===== src/rtl/word_distributor_if.sv =====
// Bundle of the upstream handshake, the per-slot output bus and the status
// outputs of word_distributor. The block itself connects through "slave";
// the driving environment uses "master".
interface word_distributor_if #(
    parameter int WORD_WIDTH = 36,
    parameter int WORD_COUNT = 16
);
    logic                             in_valid;
    logic                             in_ready;
    logic [WORD_WIDTH-1:0]            in_data;
    logic [WORD_COUNT-1:0]            in_mask;
    logic [WORD_COUNT-1:0]            out_valid;
    logic [WORD_COUNT-1:0]            out_ready;
    logic [WORD_WIDTH*WORD_COUNT-1:0] out_data;
    logic                             busy;
    logic [15:0]                      drop_count;

    modport slave (
        input  in_valid, in_data, in_mask, out_ready,
        output in_ready, out_valid, out_data, busy, drop_count
    );

    modport master (
        output in_valid, in_data, in_mask, out_ready,
        input  in_ready, out_valid, out_data, busy, drop_count
    );
endinterface


===== src/rtl/word_distributor.sv =====
// Streaming word fork: each accepted word is presented on every slot named
// by its mask, with an independent valid/ready per slot. Unaddressed slots
// carry zero, so OR-reducing the bus always yields the word being delivered.
// A 2-entry skid FIFO decouples in_ready from the downstream readies.
module word_distributor #(
    parameter int WORD_WIDTH = 36,
    parameter int WORD_COUNT = 16
) (
    input  logic                clock,
    input  logic                reset_n,
    word_distributor_if.slave   bus
);

    // Skid FIFO storage and control
    logic [WORD_WIDTH-1:0] fifo_data [2];
    logic [WORD_COUNT-1:0] fifo_mask [2];
    logic                  wr_ptr;
    logic                  rd_ptr;
    logic [1:0]            count;
    logic [1:0]            count_nxt;
    logic                  in_ready_q;

    // Holding stage
    logic [WORD_WIDTH-1:0] hold_data;
    logic [WORD_COUNT-1:0] pending;
    logic [WORD_COUNT-1:0] remaining;
    logic [15:0]           drop_count_q;

    logic                  push;
    logic                  pop;
    logic                  load;
    logic                  drop;
    logic                  head_zero;

    function automatic logic [15:0] sat_inc16(input logic [15:0] v);
        return (v == 16'hFFFF) ? v : v + 16'd1;
    endfunction

    // Transfer decisions: a pop either loads the head or discards a zero-mask head
    always_comb begin
        push      = bus.in_valid && in_ready_q;
        remaining = pending & ~bus.out_ready;
        head_zero = (fifo_mask[rd_ptr] == '0);
        pop       = (count != 2'd0) && (head_zero || (remaining == '0));
        load      = pop && !head_zero;
        drop      = pop && head_zero;
        count_nxt = count;
        if (push && !pop) begin
            count_nxt = count + 2'd1;
        end else if (pop && !push) begin
            count_nxt = count - 2'd1;
        end
    end

    // FIFO payload; unread entries are masked by count so they need no reset
    always_ff @(posedge clock) begin
        if (push) begin
            fifo_data[wr_ptr] <= bus.in_data;
            fifo_mask[wr_ptr] <= bus.in_mask;
        end
    end

    // FIFO pointers, occupancy and the registered not-full ready
    always_ff @(posedge clock or negedge reset_n) begin
        if (!reset_n) begin
            wr_ptr     <= 1'b0;
            rd_ptr     <= 1'b0;
            count      <= 2'd0;
            in_ready_q <= 1'b0;
        end else begin
            if (push) wr_ptr <= ~wr_ptr;
            if (pop)  rd_ptr <= ~rd_ptr;
            count      <= count_nxt;
            in_ready_q <= (count_nxt != 2'd2);
        end
    end

    // Holding stage: reload as soon as the last pending slot completes (no bubble)
    always_ff @(posedge clock or negedge reset_n) begin
        if (!reset_n) begin
            pending      <= '0;
            hold_data    <= '0;
            drop_count_q <= 16'd0;
        end else begin
            if (load) begin
                pending   <= fifo_mask[rd_ptr];
                hold_data <= fifo_data[rd_ptr];
            end else begin
                pending   <= remaining;
            end
            if (drop) begin
                drop_count_q <= sat_inc16(drop_count_q);
            end
        end
    end

    // Per-slot presentation: data only where the slot is still pending
    always_comb begin
        bus.out_data = '0;
        for (int k = 0; k < WORD_COUNT; k++) begin
            if (pending[k]) begin
                bus.out_data[k*WORD_WIDTH +: WORD_WIDTH] = hold_data;
            end
        end
    end

    assign bus.out_valid  = pending;
    assign bus.in_ready   = in_ready_q;
    assign bus.busy       = (count != 2'd0) || (pending != '0);
    assign bus.drop_count = drop_count_q;

endmodule

===== src/flat_wrapper.sv =====
// flat-port wrapper written by rule: the top's interface ports become plain ports
module word_distributor_flat 
#(
    parameter int WORD_WIDTH = 36,
    parameter int WORD_COUNT = 16
)
  (clock, reset_n, bus_in_valid, bus_in_data, bus_in_mask, bus_out_ready, bus_in_ready, bus_out_valid, bus_out_data, bus_busy, bus_drop_count);
  word_distributor_if #(.WORD_WIDTH(WORD_WIDTH), .WORD_COUNT(WORD_COUNT)) bus_i ();
  input  logic clock;
  input  logic reset_n;
  input wire logic [$bits(bus_i.in_valid)-1:0] bus_in_valid;
  input wire logic [$bits(bus_i.in_data)-1:0] bus_in_data;
  input wire logic [$bits(bus_i.in_mask)-1:0] bus_in_mask;
  input wire logic [$bits(bus_i.out_ready)-1:0] bus_out_ready;
  output wire logic [$bits(bus_i.in_ready)-1:0] bus_in_ready;
  output wire logic [$bits(bus_i.out_valid)-1:0] bus_out_valid;
  output wire logic [$bits(bus_i.out_data)-1:0] bus_out_data;
  output wire logic [$bits(bus_i.busy)-1:0] bus_busy;
  output wire logic [$bits(bus_i.drop_count)-1:0] bus_drop_count;
  assign bus_i.in_valid = bus_in_valid;
  assign bus_i.in_data = bus_in_data;
  assign bus_i.in_mask = bus_in_mask;
  assign bus_i.out_ready = bus_out_ready;
  assign bus_in_ready = bus_i.in_ready;
  assign bus_out_valid = bus_i.out_valid;
  assign bus_out_data = bus_i.out_data;
  assign bus_busy = bus_i.busy;
  assign bus_drop_count = bus_i.drop_count;
  word_distributor #(.WORD_WIDTH(WORD_WIDTH), .WORD_COUNT(WORD_COUNT)) u_core (.clock(clock), .reset_n(reset_n), .bus(bus_i));
endmodule

===== config.mk =====
export PLATFORM = asap7
export DESIGN_NAME = word_distributor_flat
export DESIGN_NICKNAME = d
export VERILOG_FILES = /design/src/rtl/word_distributor_if.sv /design/src/rtl/word_distributor.sv /design/src/flat_wrapper.sv
export SDC_FILE = /design/constraint.sdc
export NUM_CORES = 1
export LEC_CHECK = 0
export ABC_AREA = 1
export BUFFER_PORTS_ARGS = -buffer_cell BUFx2_ASAP7_75t_R
export CAP_MARGIN = 20
export CORE_MARGIN = 1
export CORE_UTILIZATION = 40
export CORNER = WC
export DETAILED_ROUTE_END_ITERATION = 6
export PLACE_DENSITY = 0.7
export SETUP_SLACK_MARGIN = 20.0
export SYNTH_ARGS = -nofsm -noshare
export SYNTH_HDL_FRONTEND = slang
export SYNTH_SLANG_ARGS = --single-unit

===== constraint.sdc =====
# times in ps, capacitances in fF
create_clock -name clock -period 820 [get_ports clock]
set_input_delay 246 -clock clock [delete_from_list [all_inputs] [get_ports clock]]
set_output_delay 246 -clock clock [all_outputs]
set_load 5 [all_outputs]

# Word-level counts from Yosys, hierarchy flattened
# Memory sizes are Yosys's and may differ from the RTL's. A register that Yosys moved wholly into a read port is not among the register bits.
# Cells that the tools add are included.
# word_totals
reg_bits,37
ramBits,104
input_bits,71
out_inout_bits,610
wordCells,56
mem_count,2
# classes
n_addsub,3
n_eq_ne,2
muxes,21
n_bitwise,5
reduce_logical,17
# memory_table
memory,depth,word_bits,rd,rd_ports_with_merged_regs,wr,line_no,source
u_core.fifo_data,2,36,1,1,1,word_distributor.sv:15,logic [WORD_WIDTH-1:0] fifo_data [2];
u_core.fifo_mask,2,16,1,0,1,word_distributor.sv:16,logic [WORD_COUNT-1:0] fifo_mask [2];
# ops
cell,n
$mux W36,16
$logic_not A16 Y1,2
$add A16 B1 Y16 const B,1
$and A16 B16 Y16,1
$eq A16 B16 Y1 const B,1
$mux W16,1
$not A16 Y16,1
$reduce_bool A16 Y1,1
$logic_and A1 B1 Y1,6
$logic_not A1 Y1,4
$mux W2,2
$not A1 Y1,3
$add A2 B1 Y2 const B,1
$logic_or A1 B1 Y1,2
$mux W1,2
$ne A2 B2 Y1 const B,1
$reduce_and A2 Y1,1
$reduce_bool A2 Y1,1
$sub A2 B1 Y2 const B,1

# Logic depth before layout (Yosys ltp)
# Gate-level depths: netlist (run 1).
# depth
word_depth,9
mapped_depth,13
ltp_nobuf,10

# Worst setup path after synthesis (run 1)
# No wires, ideal clock.
# synth_timing
path_type,reg-to-output
from,"register u_core.pending[11], in the netlist u_core.bus.out_valid[11]"
to,output port bus_busy
t_arrival_ps,362.4
t_required_ps,574.0
slack_ps,211.6
path_stages_with_launch,5
cell_sequence,DFFASRHQNx1 -> BUFx2 -> INVx1 -> OR4x1 -> OR5x1
# synth_via
elab_chain_cells,2
# synth_lines
item,line_no,source
from (decl),word_distributor.sv:25,logic [WORD_COUNT-1:0] pending;
from (signal assigned),word_distributor.sv:86,pending <= fifo_mask[rd_ptr];
from (signal assigned),word_distributor.sv:89,pending <= remaining;
$reduce_bool A16 Y1,word_distributor.sv:109,assign bus.busy = (count != 2'd0) || (pending != '0);
$logic_or A1 B1 Y1,word_distributor.sv:109,
to (decl),flat_wrapper.sv:18,output wire logic [$bits(bus_i.busy)-1:0] bus_busy;
# Every way passes these cells.

# Worst setup path after layout (run 1)
# layout_timing
from,"register u_core.pending[5], in the netlist u_core.bus.out_valid[5]"
to,output port bus_busy
# The elaborated chain is that of the path after synthesis.

==> results.toml, run 1 <==
[global_routing]
globalRoute.totalOverflow = 0
largest_net_degree_at_the_start_of_global_routing = 83
grt_pass1_wl_mm = 9.22
globalRouteTotalUtil_pct = 13.2
number_of_global_route_vias_before_repair = 15029

[clock_network]
cts_max_path_buffers = 2
postCtsResizedCells = 0
cts.repair_timing.setup_buffer_count = 0
cts-htree-levels = 4
clock_sink_total = 177
cts_made_buffers = 17
clk_pin_slew_worst_paths_ps = 21
clock_tree_from_tritoncts = "done"
clock_latency_ps = 118
cts-root-buf = "BUFx8_ASAP7_75t_R"
cts_hold_repair.buffers = 0

[floorplanning]
fp.coreArea_sq_um = 471
floorplan.initialDensity_pct = 40.5
num_rows = 80
floorplan.die_area_sq_um = 569
num_io_pins = 681
die_width_microns = 23.8
die_span_in_y_microns = 23.8

[final_layout]
fillerInstances = 2488
layout-drive-gt1-share_pct = 37.5
area.growth.synth_to_final_pct = 29.8
nNetsFinal = 2374
n_antenna_cell = 0

[critical_path]
worst-r2r-setup-slack_ps = 142
startpoint_type_of_the_worst_setup_path = "register"
worst_ep_arrival_time_ps = 505
setup_cp_type = "reg -> out"
cp_data_required_time_ps = 574
timing.critical_path.to_type = "output port"
worst-path-max-fanout = 9

[timing]
max_freq_mhz = 1330
report.final.hold_viol_count = 0
grt_setup_unrepaired = "false"
fin_skew_ps = 13.9
layout_min_cycle_time_ps = 751
finalCritPeriodShare_pct = 91.6
setup_viol = 0
worst_slew_margin_rel_pct = 17.2
totalNegativeSetupSlack_ps = 0
finalHoldWorstSlack_ps = 99.2
tightestPinTransition_ps = 265
drv_slew = 0

[power_and_ir_drop]
worst_ir_drop_vdd_uv = 3150
pwr_density_cell_nw_per_um2 = 6900
cellLeakagePower_nw = 3380

[routing]
drtPass1Iterations = 4
dr.first_iter.drc_count = 207
antenna_violating_nets_post_route = 0
wl_per_cell_microns = 2.66
drc_violation_count_after_routing = 0
routed_wirelength_mm = 6.58
vias_per_cell = 6.75
route.vias.total = 16719

[synthesis]
synth_adder_area_share_pct = 0
post_synth_instance_area_sq_um = 191
seq_area_frac_synth_pct = 30.4
number_of_register_bits_inferred_by_synthesis = 177
ys_top_cells_by_area = "NOR2x1_ASAP7_75t_R 36%, DFFHQNx1_ASAP7_75t_R 16%, DFFASRHQNx1_ASAP7_75t_R 14%, OAI21x1_ASAP7_75t_R 6.5%, BUFx2_ASAP7_75t_R 6.4%"
synthDominantCellAreaShare_pct = 36.5
combinational_family_with_the_most_area_after_synthesis = "simple AND/OR/NAND/NOR gates"
post-synth-top-count-cell = "NOR2x1_ASAP7_75t_R"
primary_ff_master_synth = "DFFHQNx1_ASAP7_75t_R"
synth_compound_gate_area_share_pct = 12.9
post_synth.cell_area_avg_sq_um = 0.116
synth.cells.most_frequent = "796 x NOR2x1_ASAP7_75t_R, 167 x BUFx2_ASAP7_75t_R, 120 x AO21x1_ASAP7_75t_R"
syn_inst = 1648
yosys.area.top_type = "NOR2x1_ASAP7_75t_R"
yosys_warnings = 1
synth_xor_xnor_area_share_pct = 1.43
yosys.cell_types.count = 31
synth-async-reset-ratio_pct = 41.2
post_synthesis_simple_gate_area_fraction_pct = 44.8

[place]
port_buffers = 680
dpl.hpwl_mm = 5.03
globalplace.congestion = 0.578

[min_path]
hold_path_class = "reg -> reg"

[flow_run]
max_cap_viol_count = 0

[run_status]
status = "finished, final reports clean"
power breakdown:
| part | switching [mW] | total (mW) | internal (mW) |
|---|---|---|---|
| sequential | 0.0814 | 0.419 | 0.337 |
| clock | 0.0922 | 0.230 | 0.138 |
| combinational | 0.731 | 1.06 | 0.329 |
| total | 0.904 | 1.71 | 0.803 |
final cells by class:
type,count,area [sq um],area share (%)
Tie cell,73,3.19,1.29
Tap cell,160,4.67,1.88
Inverter,96,4.39,1.77
Multi-Input combinational cell,1189,113,45.5
Timing Repair Buffer,749,55.8,22.5
Clock inverter,12,2.78,1.12
Clock buffer,20,6.25,2.52
Sequential cell,177,58.0,23.4
metal layers:
metal,up-vias,routed length [microns],part of all wire (%),global-route usage (%)
M5,4,402,6.1,3.87
M6,2,0,0,0
M3,1473,2930,45,25.7
M7,-,0,0,0
M1,6178,-,-,-
M4,406,913,14,5.79
M2,8656,2330,35,29.6
state kept, by name, indices dropped and copies added (netlist names):
| name | flops |
|---|---|
| u_core.fifo_data | 72 |
| u_core.hold_data | 36 |
| u_core.fifo_mask | 32 |
| u_core.bus.drop_count | 16 |
| u_core.bus.out_valid | 16 |
| u_core.count | 2 |
| u_core.bus.in_ready | 1 |
| u_core.rd_ptr | 1 |
| u_core.wr_ptr | 1 |
per-stage QoR:
stage | util [%] | std cells | cell area (sq um) | setup slack [ps] | total power [mW]
after floorplan | - | 1720 | 194 | 212 | 1.30
after global placement | 50.7 | 2444 | 239 | 153 | 1.47
after detailed placement | 50.7 | 2444 | 239 | 148 | 1.48
after CTS | 52.6 | 2476 | 248 | 64.2 | 1.71
after global routing | 52.6 | 2476 | 248 | 52.1 | 1.76
final | 52.6 | 2476 | 248 | 69.1 | 1.71
worst max-delay path: stages (launching register included):
cell,delay [ps]
DFFASRHQNx1_ASAP7_75t_R,162
INVx1_ASAP7_75t_R,41
OR4x1_ASAP7_75t_R,61
OR5x1_ASAP7_75t_R,77
BUFx2_ASAP7_75t_R,50
cell usage in the layout, fill, tap and decap left out, drive strengths merged:
cell type / synthesis / routed
OR5: 1 / 1
AO21: 123 / 123
CKINVDC: 0 / 7
AND2: 6 / 6
NAND2: 111 / 111
NOR3: 2 / 2
XOR2: 14 / 14
AOI22: 8 / 8
TIEHI: 1 / 73
DFFASRHQN: 73 / 73
OAI21: 106 / 106
INV: 96 / 101
OR2: 2 / 2
XNOR2: 3 / 3
AOI21: 2 / 2
DFFHQN: 104 / 104
OR4: 4 / 4
BUF: 185 / 769
NAND3: 6 / 6
AND3: 4 / 4
NOR2: 797 / 797
cells by family after synthesis:
logic type                Yosys count
buffers and inverters             281
AOI/OAI and AO/OA                 239
DFF                               177
other                               1
and+or+nand+nor                   933
xor gates and xnor gates           17
path summary, 6_finish.rpt:
path,cells after the start,startpoint,endpoint
setup / recovery,4,u_core.bus.out_valid[5],bus_busy
hold reg to reg,1,u_core.bus.drop_count[15],u_core.bus.drop_count[15]
hold / removal,1,u_core.bus.drop_count[15],u_core.bus.drop_count[15]
min in group asynchronous,1,reset_n,u_core.hold_data[30]
setup reg to reg,11,u_core.rd_ptr,u_core.hold_data[14]
max in group asynchronous,2,reset_n,u_core.bus.drop_count[14]
(Power assumes the default switching activity.)
==> inputs of run 2 (changes only) <==
==> constraint.sdc (replaced) <==
# times in ps, capacitances in fF
create_clock -name clock -period 820 [get_ports clock]
set_input_delay 164 -clock clock [delete_from_list [all_inputs] [get_ports clock]]
set_output_delay 164 -clock clock [all_outputs]
set_load 5 [all_outputs]
==> results.toml, run 2 (synthesis results as in run 1) <==
[run_status]
status = "finished, final reports clean"

[clock_network]
clock_latency_ps = 117
clock_tree_from_tritoncts = "done"
cts_made_buffers = 17
cts_max_path_buffers = 2
cts_hold_repair.buffers = 0
clock_sink_total = 177
postCtsResizedCells = 0
clk_pin_slew_worst_paths_ps = 21
cts-htree-levels = 4
cts.repair_timing.setup_buffer_count = 0
cts-root-buf = "BUFx8_ASAP7_75t_R"

[final_layout]
layout.cell_area.non_filler_sq_um = 248
layout_commonest_cell = "NOR2x1_ASAP7_75t_R"
area.growth.synth_to_final_pct = 30.0
layout-drive-gt1-share_pct = 37.6
reg_top3 = "u_core.fifo_data (72), u_core.hold_data (36), u_core.fifo_mask (32)"
largest_register_ffs = 72
nNetsFinal = 2377
registers.top_by_ff_count = "u_core.fifo_data"
mostFrequentLayoutCells = "796 x NOR2x1_ASAP7_75t_R, 725 x BUFx2_ASAP7_75t_R, 120 x AO21x1_ASAP7_75t_R"
n_antenna_cell = 0

[routing]
vias_per_cell = 6.78
drc_violation_count_after_routing = 0
wl_per_cell_microns = 2.65
drtPass1Iterations = 4
route.vias.total = 16801
dr.first_iter.drc_count = 299
routed_wirelength_mm = 6.58
antenna_violating_nets_post_route = 0

[power_and_ir_drop]
pwr_density_cell_nw_per_um2 = 6920
cellLeakagePower_nw = 3380
totalPowerFinal_mw = 1.72
worst_ir_drop_vdd_uv = 2980

[flow_run]
max_cap_viol_count = 0

[timing]
tightestPinTransition_ps = 287
setup_viol = 0
worst_slew_margin_rel_pct = 10.2
finalCritPeriodShare_pct = 87.8
grt_setup_unrepaired = "false"
totalNegativeSetupSlack_ps = 0
report.final.hold_viol_count = 0
max_freq_mhz = 1390
layout_min_cycle_time_ps = 720
drv_slew = 0
fin_skew_ps = 11.4

[min_path]
hold_path_class = "in -> async"

[place]
dpl.hpwl_mm = 5.07
port_buffers = 680
placement_stage_cell_area_sq_um = 239
globalplace.congestion = 0.575

[critical_path]
critPathBufInv = 2
crit_path_cell_trace = "BUFx3 > NOR2x1 > BUFx2"
r2r_cells = 10
cp_data_required_time_ps = 656
worst-path-max-fanout = 27
startpoint_type_of_the_worst_setup_path = "register"
cp.depth = 3
worst_ep_arrival_time_ps = 556
crit_path_top_delay_cell = "DFFASRHQNx1_ASAP7_75t_R"
cpPeakStageDelay_ps = 170
timing.critical_path.to_type = "output port"
critical_path.top_delay_family = "flip-flops"
setup_cp_type = "reg -> out"

[global_routing]
globalRouteTotalUtil_pct = 13.2
number_of_global_route_vias_before_repair = 15013
largest_net_degree_at_the_start_of_global_routing = 81
globalRoute.totalOverflow = 0
grt_pass1_wl_mm = 9.23

[floorplanning]
die_width_microns = 23.8
floorplan.initialDensity_pct = 40.5
floorplan.die_area_sq_um = 569
num_rows = 80
die_span_in_y_microns = 23.8
fp.coreArea_sq_um = 471
num_io_pins = 681
## run 2: cell types whose count changed in the layout (fill, tap and decap cells not counted), moves of 2 or more
cell,before,now
CKINVDCx5p33_ASAP7_75t_R,5,1
CKINVDCx10_ASAP7_75t_R,0,3
CKINVDCx8_ASAP7_75t_R,0,4
BUFx5_ASAP7_75t_R,15,12
BUFx6f_ASAP7_75t_R,6,4
BUFx3_ASAP7_75t_R,4,11
## run 2: where the power goes
part / internal, mW / switching [mW]
Sequential: 0.337 / 0.0985
Combinational: 0.329 / 0.717
Clock: 0.135 / 0.0995
Total: 0.800 / 0.915
## run 2: layout make-up
cell class,count,area (sq um)
fillers,2489,223
multi-input cells,1189,113
flip-flops and latches,177,58.0
repair buffers,752,55.8
clock buffers,19,5.95
well taps,160,4.67
inverters,96,4.39
clock inverters,13,3.44
tie cells,73,3.19
## run 2: path summary, 6_finish.rpt
| path | end | from | slack [ps] |
|---|---|---|---|
| setup reg to reg | u_core.hold_data[14] | u_core.rd_ptr | 137 |
| hold / removal | u_core.bus.out_valid[0] | reset_n | 63 |
| hold reg to reg | u_core.bus.drop_count[15] | u_core.bus.drop_count[15] | 99 |
| min in group clock | u_core.fifo_data[1][2] | bus_in_data[2] | 82 |
| max in group asynchronous | u_core.hold_data[14] | reset_n | 557 |
| setup / recovery | bus_out_data[59] | u_core.bus.out_valid[1] | 100 |
## run 2: worst reg2reg max path: stages (launching register included)
cell and delay, ps:
DFFASRHQNx1_ASAP7_75t_R 125, BUFx3_ASAP7_75t_R 78, NAND2x1_ASAP7_75t_R 53, AOI22x1_ASAP7_75t_R 29
NAND2x1_ASAP7_75t_R 36, NOR2x1_ASAP7_75t_R 34, NAND2x1_ASAP7_75t_R 33, AND3x1_ASAP7_75t_R 96
BUFx5_ASAP7_75t_R 96, OAI21x1_ASAP7_75t_R 43, NAND2x2_ASAP7_75t_R 21
## run 2: metrics by stage
step	instances	hold WS, ps	utilization [%]	setup WS (ps)
final	2479	62.6	52.7	100
after global routing	2479	59.2	52.7	81.0
after CTS	2479	55.6	52.7	101
after detailed placement	2447	99.5	50.7	150
after global placement	2447	97.0	50.7	168
after floorplan	1720	88.5	-	294
## run 2: layer usage
layer | wire, microns | vias to the layer above | track usage [%]
M7 | 0 | - | 0
M6 | 3 | 0 | 0
M5 | 454 | 4 | 4.37
M4 | 876 | 403 | 5.11
M3 | 2820 | 1486 | 24.7
M2 | 2420 | 8724 | 30.7
M1 | - | 6184 | -
==> inputs of run 3 (changes only) <==
--- a/config.mk
+++ b/config.mk
@@ -8,11 +8,12 @@
 export ABC_AREA = 1
 export BUFFER_PORTS_ARGS = -buffer_cell BUFx2_ASAP7_75t_R
 export CAP_MARGIN = 20
-export CORE_MARGIN = 1
-export CORE_UTILIZATION = 40
+export CORE_AREA = 1 1 22.4 22.6
 export CORNER = WC
+export CTS_CLUSTER_DIAMETER = 8
 export DETAILED_ROUTE_END_ITERATION = 6
-export PLACE_DENSITY = 0.7
+export DIE_AREA = 0 0 23.4 23.6
+export PLACE_DENSITY = 0.72
 export SETUP_SLACK_MARGIN = 20.0
 export SYNTH_ARGS = -nofsm -noshare
 export SYNTH_HDL_FRONTEND = slang
==> results.toml, run 3 (synthesis results as in run 1) <==
[routing]
wl_per_cell_microns = 2.62
detailroute.wirelength.m4_microns = 846
vias_per_cell = 6.79
drtPass1Iterations = 4
route.layer.m2.wl_mm = 2.38
dr.first_iter.drc_count = 312
route.vias.total = 16814
routed-wl-m3_mm = 2.86
routed_wirelength_mm = 6.48
antenna_violating_nets_post_route = 0
drc_violation_count_after_routing = 0

[timing]
grt_setup_unrepaired = "false"
drv_slew = 0
finalCritPeriodShare_pct = 88.1
totalNegativeSetupSlack_ps = 0
finalHoldWorstSlack_ps = 56.7
worst_slew_margin_rel_pct = 12.8
report.final.hold_viol_count = 0
final_setup_slack_of_the_worst_path_ps = 97.3
max_freq_mhz = 1380
tightestPinTransition_ps = 279
layout_min_cycle_time_ps = 723
fin_skew_ps = 22.1
setup_viol = 0

[clock_network]
cts_made_buffers = 17
postCtsResizedCells = 0
cts-root-buf = "BUFx8_ASAP7_75t_R"
clock_tree_from_tritoncts = "done"
clock_sink_total = 177
cts.repair_timing.setup_buffer_count = 0
cts_max_path_buffers = 2
cts_hold_repair.buffers = 0
clock_latency_ps = 125
clk_pin_slew_worst_paths_ps = 22
cts-htree-levels = 4

[final_layout]
multiInputGateArea_sq_um = 113
post-route-util_pct = 54.4
registers.top_by_ff_count = "u_core.fifo_data"
area.growth.synth_to_final_pct = 29.6
area_occupied_by_registers_sq_um = 58.0
n_antenna_cell = 0
nNetsFinal = 2376
largest_register_ffs = 72
layout-drive-gt1-share_pct = 37.6
mostFrequentLayoutCells = "796 x NOR2x1_ASAP7_75t_R, 726 x BUFx2_ASAP7_75t_R, 120 x AO21x1_ASAP7_75t_R"
layout.cell_area.non_filler_sq_um = 247
fillerInstances = 2416
reg_top3 = "u_core.fifo_data (72), u_core.hold_data (36), u_core.fifo_mask (32)"
layout_commonest_cell = "NOR2x1_ASAP7_75t_R"

[critical_path]
startpoint_type_of_the_worst_setup_path = "register"
worst-r2r-setup-slack_ps = 111
cp_data_required_time_ps = 656
r2r_cells = 10
timing.critical_path.to_type = "output port"
worst_ep_arrival_time_ps = 559
worst-path-max-fanout = 15
reg2reg_from = "u_core.rd_ptr"
timing.rr.end = "u_core.hold_data[23]"
setup_cp_type = "reg -> out"

[place]
dpl.hpwl_mm = 5.00
port_buffers = 680
dp_slack_ps = 143
globalplace.congestion = 0.591
placement_stage_cell_area_sq_um = 239

[min_path]
hold_path_class = "in -> async"

[floorplanning]
die_width_microns = 23.4
floorplan.die_area_sq_um = 552
num_rows = 79
die_span_in_y_microns = 23.6
num_io_pins = 681
fp.coreArea_sq_um = 455
floorplan.initialDensity_pct = 42.0

[power_and_ir_drop]
pwr_density_cell_nw_per_um2 = 6930
worst_ir_drop_vdd_uv = 2730
cellLeakagePower_nw = 3380

[global_routing]
globalRoute.totalOverflow = 0
globalRouteTotalUtil_pct = 13.5
largest_net_degree_at_the_start_of_global_routing = 81
number_of_global_route_vias_before_repair = 14810
grt_pass1_wl_mm = 9.24

[run_status]
status = "finished, final reports clean"

[flow_run]
max_cap_viol_count = 0
==> run 3: worst max-delay path, stage by stage, from the launching register on <==
cell and delay, ps:
DFFASRHQNx1_ASAP7_75t_R 100, BUFx2_ASAP7_75t_R 100, INVx1_ASAP7_75t_R 41, OR4x1_ASAP7_75t_R 64, OR5x1_ASAP7_75t_R 74, BUFx2_ASAP7_75t_R 50
==> run 3: metrics by stage <==
| step | std cells | power (mW) |
|---|---|---|
| final | 2476 | 1.72 |
| after global routing | 2476 | 1.77 |
| after CTS | 2476 | 1.71 |
| after detailed placement | 2444 | 1.48 |
| after global placement | 2444 | 1.47 |
| after floorplan | 1720 | 1.30 |
==> run 3: worst max-delay path by stage <==
| stage | startpoint | to | slack (ps) |
|---|---|---|---|
| 2_1_floorplan | u_core.bus.out_valid[11] | bus_busy | 294 |
| 3_3_place_gp | u_core.rd_ptr | u_core.hold_data[14] | 155 |
| 3_5_place_dp | u_core.rd_ptr | u_core.hold_data[11] | 143 |
| 4_1_cts | u_core.bus.out_valid[4] | bus_busy | 106 |
| 5_1_grt | u_core.bus.out_valid[4] | bus_busy | 85 |
| 6_report | u_core.bus.out_valid[4] | bus_busy | 97 |
==> run 3: routing by layer <==
layer | vias to the layer above | share of wire, % | track usage, %
M7 | - | 0 | 0
M6 | 0 | 0.031 | 0.0553
M5 | 2 | 5.9 | 4.20
M4 | 403 | 13 | 5.66
M3 | 1501 | 44 | 25.4
M2 | 8726 | 37 | 31.2
M1 | 6182 | - | -
==> run 3: cell type report <==
type | count | area share (%)
Clock buffer | 20 | 2.55
Clock inverter | 12 | 0.984
Inverter | 96 | 1.77
Multi-Input combinational cell | 1189 | 45.6
Sequential cell | 177 | 23.4
Tap cell | 158 | 1.86
Tie cell | 73 | 1.29
Timing Repair Buffer | 751 | 22.5
==> run 3: report_power, final <==
part           internal, mW  switching (mW)  total, mW
combinational         0.331           0.720       1.05
sequential            0.337          0.0887      0.426
clock                 0.140          0.0960      0.237
total                 0.808           0.905       1.72
